[src/rtl/rstack.sv]
// rtl/rstack.sv - Forth return stack with registered top entry and spill array
// Top lives in its own register so rstack_top never depends on an array read.
module rstack #(
  parameter int iaddr_width = 10,
  parameter int data_width  = 16,
  parameter int depth       = 16,
  parameter int ptr_width   = 5
) (
  input  logic                   clk,
  input  logic                   rst_n,
  input  logic [iaddr_width-1:0] ip_inc,
  input  logic [data_width-1:0]  TOS,
  input  logic                   push,
  input  logic                   push_tos_sel,
  input  logic                   pop,
  input  logic                   clr_err,
  output logic [data_width-1:0]  rstack_top,
  output logic [iaddr_width-1:0] rstack_top_ip,
  output logic [ptr_width-1:0]   count,
  output logic                   empty,
  output logic                   full,
  output logic                   overflow,
  output logic                   underflow
);

  localparam int aw = (depth > 2) ? $clog2(depth - 1) : 1;
  localparam logic [ptr_width-1:0] depth_c = ptr_width'(depth);

  logic [data_width-1:0] top_q, top_d;
  logic [ptr_width-1:0]  count_q, count_d;
  logic                  ovf_q, ovf_d, unf_q, unf_d;
  logic [data_width-1:0] mem_q [2**aw];

  logic [data_width-1:0] push_data;
  logic                  wr_en;
  logic                  ovf_set, unf_set;
  logic [aw-1:0]         wr_idx, rd_idx;
  logic                  is_full, is_empty;

  assign is_full  = (count_q == depth_c);
  assign is_empty = (count_q == '0);
  assign wr_idx   = aw'(count_q - ptr_width'(1));
  assign rd_idx   = aw'(count_q - ptr_width'(2));

  always_comb begin
    push_data = push_tos_sel ? TOS : data_width'(ip_inc);
    top_d     = top_q;
    count_d   = count_q;
    wr_en     = 1'b0;
    ovf_set   = 1'b0;
    unf_set   = 1'b0;

    if (push && pop) begin
      top_d = push_data;
      if (is_empty) begin
        count_d = ptr_width'(1);
        unf_set = 1'b1;
      end
    end else if (push) begin
      if (is_full) begin
        ovf_set = 1'b1;
      end else begin
        wr_en   = !is_empty;
        top_d   = push_data;
        count_d = count_q + ptr_width'(1);
      end
    end else if (pop) begin
      if (is_empty) begin
        unf_set = 1'b1;
      end else begin
        // Refill the top from the array; the last entry leaves the top at zero.
        top_d   = (count_q == ptr_width'(1)) ? '0 : mem_q[rd_idx];
        count_d = count_q - ptr_width'(1);
      end
    end

    ovf_d = (ovf_q && !clr_err) || ovf_set;
    unf_d = (unf_q && !clr_err) || unf_set;
  end

  always_ff @(posedge clk or negedge rst_n) begin
    if (!rst_n) begin
      top_q   <= '0;
      count_q <= '0;
      ovf_q   <= 1'b0;
      unf_q   <= 1'b0;
    end else begin
      top_q   <= top_d;
      count_q <= count_d;
      ovf_q   <= ovf_d;
      unf_q   <= unf_d;
    end
  end

  // Array contents are only readable below count, so they need no reset.
  always_ff @(posedge clk) begin
    if (wr_en) begin
      mem_q[wr_idx] <= top_q;
    end
  end

  assign rstack_top    = top_q;
  assign rstack_top_ip = top_q[iaddr_width-1:0];
  assign count         = count_q;
  assign empty         = is_empty;
  assign full          = is_full;
  assign overflow      = ovf_q;
  assign underflow     = unf_q;

endmodule

[config.mk]
export PLATFORM = asap7
export DESIGN_NAME = rstack
export DESIGN_NICKNAME = d
export VERILOG_FILES = /design/src/rtl/rstack.sv
export SDC_FILE = /design/constraint.sdc
export NUM_CORES = 1
export LEC_CHECK = 0
export ABC_AREA = 1
export BUFFER_PORTS_ARGS = -buffer_cell BUFx4_ASAP7_75t_R
export CAP_MARGIN = 10
export CORE_MARGIN = 0.5
export CORE_UTILIZATION = 25
export CORNER = TC
export DETAILED_ROUTE_END_ITERATION = 8
export GPL_ROUTABILITY_DRIVEN = 0
export SLEW_MARGIN = 0
export SYNTH_ARGS = -nofsm -noshare
export SYNTH_HDL_FRONTEND = slang
export SYNTH_SLANG_ARGS = --single-unit
export TNS_END_PERCENT = 20
[constraint.sdc]
# times in ps, capacitances in fF
create_clock -name clk -period 540 [get_ports clk]
set_input_delay 108 -clock clk [delete_from_list [all_inputs] [get_ports clk]]
set_output_delay 108 -clock clk [all_outputs]
set_load 0.5 [all_outputs]
==> results.txt, run 1 <==
- The flow ran to the end, and the final reports show no timing, DRC or antenna violations.
- M2 wire length: roughly 1900 um
- Final-report hold violation count: 0
- First-pass GRT wire length: about 7000 um
- Sequential share of power: 36.9%
- Final period utilization: 83.64%
* Final routed wire length divided by cell count: 2.337 um
* Starting utilization of the core area: approximately a quarter
- The worst register-to-register path has a depth of 8.
* Net Sw Power: roughly 1.5 mW
* Remaining antenna violation count: 0
- Clock buffers created by TritonCTS: 16
- Clock network fraction of design power: 14.1%
- The first detailed-routing pass took 4 iterations.
- For flop-to-flop paths, the worst setup slack is about 120 ps.
- In the global route stage, overall resource usage came out at 6.312%.
- In this run the clock root is driven by a BUFx8.
- Via count normalized by instance count: just under 7
- The internal portion of the total power is around 2 mW.
- The number of antenna diodes in the final layout is 0.
* Setup Total Neg Slack: 0 ps
- Number of buffers added for setup after CTS: 0
- By instance count, the leading cell after synthesis is NAND2x1.
* Worst IR drop on VDD: 5.077 mV
- STA classifies the critical path startpoint as a flop.
- Ranked by total cell area, the synthesized netlist is headed by DFFHQNx1, NAND2x1, OAI21x1.
- Number of hold buffers added after CTS: 0
- Data arrival time at the worst-slack endpoint: between 300 and 400 ps
- Of the total power, the share spent switching nets is 42.20%.
- From synthesis to final layout, the design area changed by 7.246%.
- Synth top area share: between 30 and 40%
- Summed over all instances, the cell type with the most area after synthesis is DFFHQNx1.
- Min Hold Slack: 33.35 ps
- I/O pin count: 67
- Setup repair after global routing left no endpoint under its margin.
- The number of max-slew violations in the final report was 0.
- Floorplan Core Area: 820.7 um2
- After synthesis, the most frequently instantiated cells are NAND2x1, DFFHQNx1, INVx1.
- Based on the critical path, the design can be clocked at up to 2.214 GHz.
- Mean cell area of the mapped netlist: around 0.12 um2
- Wire segments on M3 add up to 2392 um in the final route.
- The via count of the first global-routing pass is 12360.
* Seq/Total Area, Yosys: 38.05%
* H-tree levels: 1
- Site Rows: 106
- For the finished layout, the period the worst path requires is 451.7 ps.
- In this run the tool buffered the top-level ports with 66 buffer cells.
* Start-to-end type of the worst setup path: reg -> out
- Die X: 29.76 um
- Total half-perimeter wirelength after legalization and detailed placement: about 3100 um
* Crit path required time: 432 ps
- Synthesis inferred 263 register bits.
- Synthesis produced 1711 cells.
- Setup violations remaining at the end of the flow were counted as 0.
- Counting flops with an async set or reset pin after synthesis yields a share of 8.745%.
- Buffer levels on the longest clock path: 3
- Number of sinks handled by clock tree synthesis: 263
* Maximum capacitance violations: 0
- Core Util, Final: 27.03%
- Worst slew margin relative to its limit: between 30% and 40%
- In this run the worst hold path is classified as in -> async.
- After the flow finishes, the layout carries non-filler instances totaling 1991.
- Height of the die: 29.76 um
- After synthesis the cells add up to 206.8 um2.
- In this run the critical register-to-register path is captured at count[3]$_DFFE_PN0P_.
* Final routed DRC violation total: 0
- Flip-flop cell with the highest count after synthesis: DFFHQNx1
- Power Density: 15670 nW/um2
- Fraction of final layout cells with drive strength greater than 1: 14.55%
- Distinct cell type count after synthesis: 33
- Of all nets on the critical path, the largest fanout is 11.
* Pin count of the biggest net entering global routing: 71
- Reg-to-Reg Start: count[2]$_DFFE_PN0P_
- M4 routed wirelength: 287 um
- Vias after detailed routing: about 13000
- Worst-path clk slew: 17 ps
- Worst skew pair latency: 87 ps
* Clock tree from TritonCTS: done
* Post-cts sizing count: 0
- In the final design database the tool counted 1747 nets.
- The final layout contains routed wiring with a total length of ~4700 um.
- Number of DRC violations after detailed-routing iteration 0: 185
- The worst setup path is captured at an output port.
- Worst Tran Pin Value: 219.5 ps
- Max Clock Skew: about 8.6 ps
- Combinational power share: 49.0%
- Number of warnings printed during yosys synthesis: 2
- Summed over all layers, the global routing overflow is 0.
- The die covers 885.9 um2.
* Leakage power: 175.7 nW
* DP Cell Count: just under 2000
sequential cells by signal, summed over array words and instances, names as in the netlist:
register,cells
count,5
overflow,1
underflow,1
mem_q,240
rstack_top,16
cells in the final DEF, fill, tap and decap left out, types with 2 or more instances in the layout:
master         n
AND2x2         5
AND3x1         5
AND3x2         2
AO21x1       131
AO32x1         2
AOI21x1      121
BUFx10         3
BUFx16f       14
BUFx24         3
BUFx3         20
BUFx4         66
BUFx6f         8
BUFx8          3
DFFASRHQNx1   23
DFFHQNx1     240
INVx1        215
INVx2          5
INVx3          3
NAND2x1      337
NAND2x2        8
NAND3x1        4
NOR2x1       183
NOR2x2         5
NOR3x1        11
OA21x2        55
OAI21x1      170
OR2x2         42
OR3x1          6
TIEHIx1       23
XOR2x2         3
power groups by stage:
| stage | sequential [mW] | combinational (mW) | clock, mW |
|---|---|---|---|
| 2_1_floorplan | 1.21 | 1.52 | 0 |
| 3_3_place_gp | 1.31 | 1.70 | 0 |
| 3_5_place_dp | 1.31 | 1.71 | 0 |
| 4_1_cts | 1.29 | 1.71 | 0.493 |
| 5_1_grt | 1.30 | 1.80 | 0.509 |
| 6_report | 1.28 | 1.70 | 0.488 |
how the worst max path moves through the flow:
| stage | startpoint | end | slack, ps | cells after the start |
|---|---|---|---|---|
| final | rstack_top[5]$_DFFE_PN0P_ | rstack_top_ip[5] | 88 | 2 |
| after global routing | rstack_top[5]$_DFFE_PN0P_ | rstack_top_ip[5] | 71 | 2 |
| after CTS | rstack_top[5]$_DFFE_PN0P_ | rstack_top_ip[5] | 80 | 2 |
| after detailed placement | count[0]$_DFFE_PN0P_ | count[3]$_DFFE_PN0P_ | 131 | 8 |
| after global placement | count[2]$_DFFE_PN0P_ | count[3]$_DFFE_PN0P_ | 135 | 7 |
| after floorplan | push | mem_q[7][1]$_DFFE_PP_ | 203 | 9 |
final cells by class:
class	count	area (um2)
timing repair buffer	95	9.856
tap	266	7.757
clock buffer	24	6.926
fill	3691	598.8
tie	23	1.006
multi-input combinational	1095	107.5
inverter	221	9.783
clock inverter	4	0.3208
sequential	263	78.70
metal layers:
layer / GRT usage [%] / vias to the layer above / part of all wire (%)
M5: 0.7118 / 0 / 1.4
M4: 0.9429 / 70 / 6.2
M6: 0 / 0 / 0
M1: - / 5290 / -
M2: 14.93 / 7555 / 41
M3: 13.74 / 564 / 51
M7: 0 / - / 0
cells by family after synthesis:
| logic type | share of synthesized area (%) |
|---|---|
| compound gates | 24.91 |
| other cells | 0.02115 |
| buf+inv | 9.967 |
| simple gates | 26.74 |
| xor+xnor | 0.3101 |
| flops | 38.05 |
worst max-delay path: stages (launching register included):
cell         delay, ps
DFFASRHQNx1        114
INVx1               79
BUFx4               55
through the flow:
| step | instance area, um2 | total power, mW | setup WS (ps) |
|---|---|---|---|
| after floorplan | 207.8 | 2.735 | 202.5 |
| after global placement | 214.6 | 3.009 | 134.8 |
| after detailed placement | 214.6 | 3.017 | 131.4 |
| after CTS | 221.8 | 3.495 | 80.22 |
| after global routing | 221.8 | 3.606 | 71.15 |
| final | 221.8 | 3.475 | 88.34 |
(Power assumes the default switching activity.)
==> run 2, diff against run 1 <==
==> constraint.sdc (replaced) <==
# times in ps, capacitances in fF
create_clock -name clk -period 405 [get_ports clk]
set_input_delay 81 -clock clk [delete_from_list [all_inputs] [get_ports clk]]
set_output_delay 81 -clock clk [all_outputs]
set_load 0.5 [all_outputs]
==> results.txt, run 2 (synthesized netlist as in run 1, its figures left out) <==
- Based on the critical path, the design can be clocked at up to 2.581 GHz.
* Post-route standard cell area excluding fillers: 226.5 um2
* Critical Path Start Type: flop
- Highest-count cells in the layout ignoring fill and taps: NAND2x1, DFFHQNx1, INVx1
- Final routed wire length divided by cell count: 2.395 um
- The first routing iteration left 246 violations.
- Register name with the most flops: mem_q
- STA classifies the critical path endpoint as an output port.
* Total chip power: approximately 4.7 mW
* Final period utilization: 95.66%
- Diodes inserted: 0
- Of the cells placed in the final design, the portion with a size suffix greater than 1 is 17.06%.
- The floorplan step set the die height to 29.76 um.
* Clock buffers created by TritonCTS: 17
- Final routed DRC violation total: 0
- Worst Tran Pin Value: 233.1 ps
- Setup violations remaining at the end of the flow were counted as 0.
* Clock Root Buffer: BUFx8
- Across the run, the number of max-cap violations was 0.
* Start-to-end type of the worst setup path: reg -> out
- In this run the critical register-to-register path is captured at rstack_top[3]$_DFFE_PN0P_.
* Nets: between 1500 and 2000
- H-tree levels: 1
- Number of hold buffers added after CTS: 0
- Pin count of the biggest net entering global routing: 75
* Hold/Removal Path Class: in -> async
- The run finished with clean final reports.
- I/O pin count: 67
- Setup slack on the worst reg-to-reg path comes out at 27 ps.
- Floorplan Core Area: approximately 820 um2
* Internal power summed over all cells: 2.684 mW
* Slack of the critical path: about 18 ps
- Number of global-route vias before repair: 12520
- In this run the power spent charging and discharging nets is 1.991 mW.
* Sequential share of power: a little over a third
* Combinational power share: 52.5%
* Leakage power: 183.8 nW
* Total half-perimeter wirelength after legalization and detailed placement: about 3400 um
- After detailed routing, the M4 layer carries 300 um of wire.
* Worst slew margin relative to its limit: ~27%
- Min cycle time layout: between 300 and 400 ps
- Depth of the most critical reg-to-reg path: 8
- Data arrival time at the worst-slack endpoint: ~310 ps
- Before CTS, the worst setup slack after placement is 32.97 ps.
* Clock network fraction of design power: around an eighth
- Power Density: about 21000 nW/um2
* Site Rows: roughly 110
- Buffer levels on the longest clock path: 3
* Remaining antenna violation count: 0
* DRT Wirelength: 4891 um
- Across the VDD grid, the largest voltage drop is between 8 and 9 mV.
* Cell area after placement: 219.3 um2
* Cells along the critical path: BUFx10, NAND2x2, NOR2x2, NAND2x2, INVx1, BUFx4
- At the later pin of the worst-skew pair, clock insertion delay measures 87 ps.
* Commonest non-fill, non-tap cell in the layout: NAND2x1
- Vias after detailed routing: roughly 14000
* Number of buffers added on ports: between 60 and 70
- Layout overhead on the synthesized area: 9.509%
- Cell mode on critical path: NAND2x2
- Detailed-routed wire length on M3: 2556 um
* Worst Path Max Fanout: 14
- Crit path required time: 324 ps
* GR Overflow Total: 0
- The first global-routing pass estimated just over 7000 um of wire.
* Iteration count of the initial detailed-routing pass: 4
* Final-report hold violation count: 0
- The critical path runs through a total of 6 cells.
* Delay of the slowest critical-path stage: 65 ps
* Core Util, Final: between 20 and 30%
- Starting utilization of the core area: ~25%
* Setup Total Neg Slack: 0 ps
- From left edge to right edge, the die measures 29.76 um.
* Flip-flop count of the largest register after layout: 240
- Of the total power, the share spent switching nets is between 40 and 50%.
- WP buf/inv: 3
- The worst register-to-register path begins at count[0]$_DFFE_PN0P_.
* Delay-heaviest family, CP: buffers and inverters
* Max Clock Skew: 7.896 ps
- TritonCTS built the clock tree.
- The number of max-slew violations in the final report was 0.
* All-Layer GR Usage: under 10%
- Number of sinks handled by clock tree synthesis: 263
- M2 wire length: 1959 um
- Worst-path clk slew: 18 ps
- Among all stages on the critical path, the largest delay is contributed by DFFASRHQNx1.
- Die footprint: 885.9 um2
- RSZ-0062 raised after global routing: no
* Via count normalized by instance count: 6.801
## run 2: routing by layer
| layer | up-vias | GRT usage [%] | share of wire (%) |
|---|---|---|---|
| M1 | 5393 | - | - |
| M4 | 70 | 0.9256 | 6.1 |
| M2 | 7865 | 15.38 | 40 |
| M3 | 560 | 14.66 | 52 |
| M6 | 0 | 0 | 0 |
| M5 | 0 | 0.7524 | 1.5 |
| M7 | - | 0 | 0 |
## run 2: power by group through the flow
stage | combinational [mW] | clock [mW] | sequential [mW]
global route | 2.58 | 0.623 | 1.64
floorplan | 2.03 | 0 | 1.61
finish | 2.45 | 0.597 | 1.62
detailed placement | 2.43 | 0 | 1.66
CTS | 2.46 | 0.602 | 1.63
global placement | 2.42 | 0 | 1.66
## run 2: metrics by stage
| stage | hold WS, ps | cells |
|---|---|---|
| 3_3_place_gp | 50.10 | 2007 |
| 5_1_grt | 4.554 | 2042 |
| 2_1_floorplan | 49.00 | 1733 |
| 6_report | 5.420 | 2042 |
| 3_5_place_dp | 50.72 | 2007 |
| 4_1_cts | 5.142 | 2039 |
## run 2: repair_timing
action / in CTS / in global routing
cloned: 1 / 0
setup endpoints to repair: 1 / 1
setup buffers: 3 / 3
resized for setup: 0 / 1
## run 2: worst max-delay path by stage
| stage | from | end |
|---|---|---|
| 2_1_floorplan | push | mem_q[7][1]$_DFFE_PP_ |
| 3_3_place_gp | count[0]$_DFFE_PN0P_ | rstack_top[11]$_DFFE_PN0P_ |
| 3_5_place_dp | count[0]$_DFFE_PN0P_ | rstack_top[11]$_DFFE_PN0P_ |
| 4_1_cts | count[0]$_DFFE_PN0P_ | empty |
| 5_1_grt | count[1]$_DFFE_PN0P_ | empty |
| 6_report | count[1]$_DFFE_PN0P_ | empty |
## run 2: layout make-up
type	instances	area (um2)
Tap cell	266	7.757
Multi-Input combinational cell	1095	107.5
Inverter	221	9.783
Clock inverter	1	0.3499
Fill cell	3720	594.1
Tie cell	23	1.006
Timing Repair Buffer	146	15.15
Sequential cell	263	78.70
Clock buffer	27	6.226
==> run 3, diff against run 2 <==
--- a/config.mk
+++ b/config.mk
@@ -9,10 +9,11 @@
 export BUFFER_PORTS_ARGS = -buffer_cell BUFx4_ASAP7_75t_R
 export CAP_MARGIN = 10
 export CORE_MARGIN = 0.5
-export CORE_UTILIZATION = 25
+export CORE_UTILIZATION = 56
 export CORNER = TC
 export DETAILED_ROUTE_END_ITERATION = 8
 export GPL_ROUTABILITY_DRIVEN = 0
+export PLACE_DENSITY = 0.78
 export SLEW_MARGIN = 0
 export SYNTH_ARGS = -nofsm -noshare
 export SYNTH_HDL_FRONTEND = slang
==> results.txt, run 3 (synthesized netlist as in run 1, its figures left out) <==
- Total half-perimeter wirelength after legalization and detailed placement: a little under 3000 um
- Summed over all layers, the global routing overflow is 0.
- Setup Total Neg Slack: 0 ps
- The worst setup path is launched from a flop.
- Worst Tran Pin Value: 187.5 ps
- Number of global-route vias before repair: approximately 13000
- Overall power consumption after layout is estimated at 4.708 mW.
- The number of endpoints with negative hold slack in the final report is 0.
- DRT Wirelength: 4171 um
* Remaining antenna violation count: 0
* Fraction of final layout cells with drive strength greater than 1: between 10% and 20%
- On the final layout, the worst clock skew is 7.910 ps.
- Highest-count cells in the layout ignoring fill and taps: NAND2x1, DFFHQNx1, INVx1
* Slack of the critical path: 10.44 ps
- Number of sinks handled by clock tree synthesis: ~260
- Worst-path clk slew: 17 ps
* Maximum capacitance violations: 0
- In this run, placement finished with an instance count of 1867.
- Clock Root Buffer: BUFx4
- Data arrival time at the worst-slack endpoint: 314 ps
- The first global-routing pass estimated 6494 um of wire.
- Diodes inserted: 0
* Final routed wire length divided by cell count: 2.156 um
* Clock buffers created by TritonCTS: 34
- The register with the most flip-flops in the layout has 240 of them.
- Maximum clock rate: approximately 2.5 GHz
* Final routed DRC violation total: 0
- Critical path startpoint: count[1]$_DFFE_PN0P_
* Worst slew margin relative to its limit: between 40% and 50%
* Result of the run: finished, final reports clean
- Buffers placed on the I/O ports in this run total between 60 and 70.
* Worst Path Max Fanout: 23
- Worst skew pair latency: 95 ps
* Register name with the most flops: mem_q
- All-Layer GR Usage: around an eighth
- In this run the critical register-to-register path is launched from count[1]$_DFFE_PN0P_.
- Final Slew Violations: 0
* Min Hold Slack: between 10 and 15 ps
- VDD sags by at most approximately 8.6 mV.
* Cell Count, Final, Fillers Out: 1935
- Height of the die: 20.22 um
- Power Density: roughly 21000 nW/um2
- Site Rows: 71
- Entering global routing, the biggest net connects 63 pins.
- Number of DRC violations after detailed-routing iteration 0: about 190
- The longest clock path from root to sink contains 3 buffers.
* Start-to-end type of the worst setup path: reg -> out
* Layout overhead on the synthesized area: 8.212%
- Clock tree from TritonCTS: done
- In the finished design, the share of the clock period the worst path needs comes to 97.42%.
* Die footprint: a little over 400 um2
- The worst path needs 394.6 ps of the cycle, external delays included.
- Worst slack at placement: roughly 47 ps
* Floorplan Core Area: 367.5 um2
- The path class of the tightest hold or removal check is in -> async.
- STA classifies the critical path endpoint as an output port.
- H-tree levels: 2
* Die X: 20.22 um
- The final route contains 13710 vias.
* I/O pin count: 67
- Crit path required time: 324 ps
* Starting utilization of the core area: 56.29%
* Nets: 1800
- Commonest non-fill, non-tap cell in the layout: NAND2x1
- Setup violations remaining at the end of the flow were counted as 0.
- Iteration count of the initial detailed-routing pass: 4
* Via count normalized by instance count: slightly above 7
* Leakage power: 183.9 nW
## run 3: critical path, stage by stage (launching register included)
cell	delay, ps
DFFASRHQNx1	86
BUFx6f	45
INVx2	42
BUFx4	39
## run 3: metal layers
layer / vias to the layer above / global-route usage, % / wire length (um)
M2: 7516 / 29.37 / 1537
M6: 0 / 0 / 0
M1: 5411 / - / -
M7: - / 0 / 0
M4: 68 / 2.160 / 394
M5: 0 / 1.698 / 71
M3: 714 / 26.94 / 2168
## run 3: path summary, 6_finish.rpt
| kind | slack, ps | end | depth (start not counted) |
|---|---|---|---|
| setup / recovery | 10 | count[1] | 3 |
| hold / removal | 13 | rstack_top[12]$_DFFE_PN0P_ | 2 |
| setup reg to reg | 41 | mem_q[12][12]$_DFFE_PP_ | 9 |
| hold reg to reg | 50 | mem_q[7][9]$_DFFE_PP_ | 1 |
| max in group asynchronous | 366 | rstack_top[13]$_DFFE_PN0P_ | 2 |
| min in group clk | 19 | overflow$_DFF_PN0_ | 3 |
## run 3: timing repair
| item | in CTS | in global routing |
|---|---|---|
| hold buffers | 1 | 0 |
| endpoints found under the setup margin | 1 | 2 |
| cloned | 0 | 0 |
| setup buffers | 2 | 4 |
| endpoints found under the hold margin | 21 | 0 |
| gates resized for setup | 0 | 0 |
| pin swaps | 0 | 0 |
## run 3: metrics by stage
stage                     instance area (um2)  utilization, %
after floorplan                         207.8               -
after global placement                  214.2           58.28
after detailed placement                214.2           58.28
after CTS                               223.5           60.81
after global routing                    223.8           60.91
final                                   223.8           60.91
## run 3: power breakdown
part           internal [mW]  leakage, nW  switching (mW)  total, mW
clock network          0.407         12.0           0.290      0.696
logic                  0.912          113            1.47       2.38
registers               1.43         58.5           0.201       1.63
total                   2.75          184            1.96       4.71
## run 3: final cells by class
| class | instances | area, um2 |
|---|---|---|
| Clock buffer | 58 | 8.792 |
| Multi-Input combinational cell | 1095 | 107.5 |
| Tie cell | 23 | 1.006 |
| Tap cell | 142 | 4.141 |
| Sequential cell | 263 | 78.70 |
| Clock inverter | 3 | 0.2624 |
| Inverter | 221 | 9.783 |
| Fill cell | 1926 | 143.7 |
| Timing Repair Buffer | 130 | 13.66 |
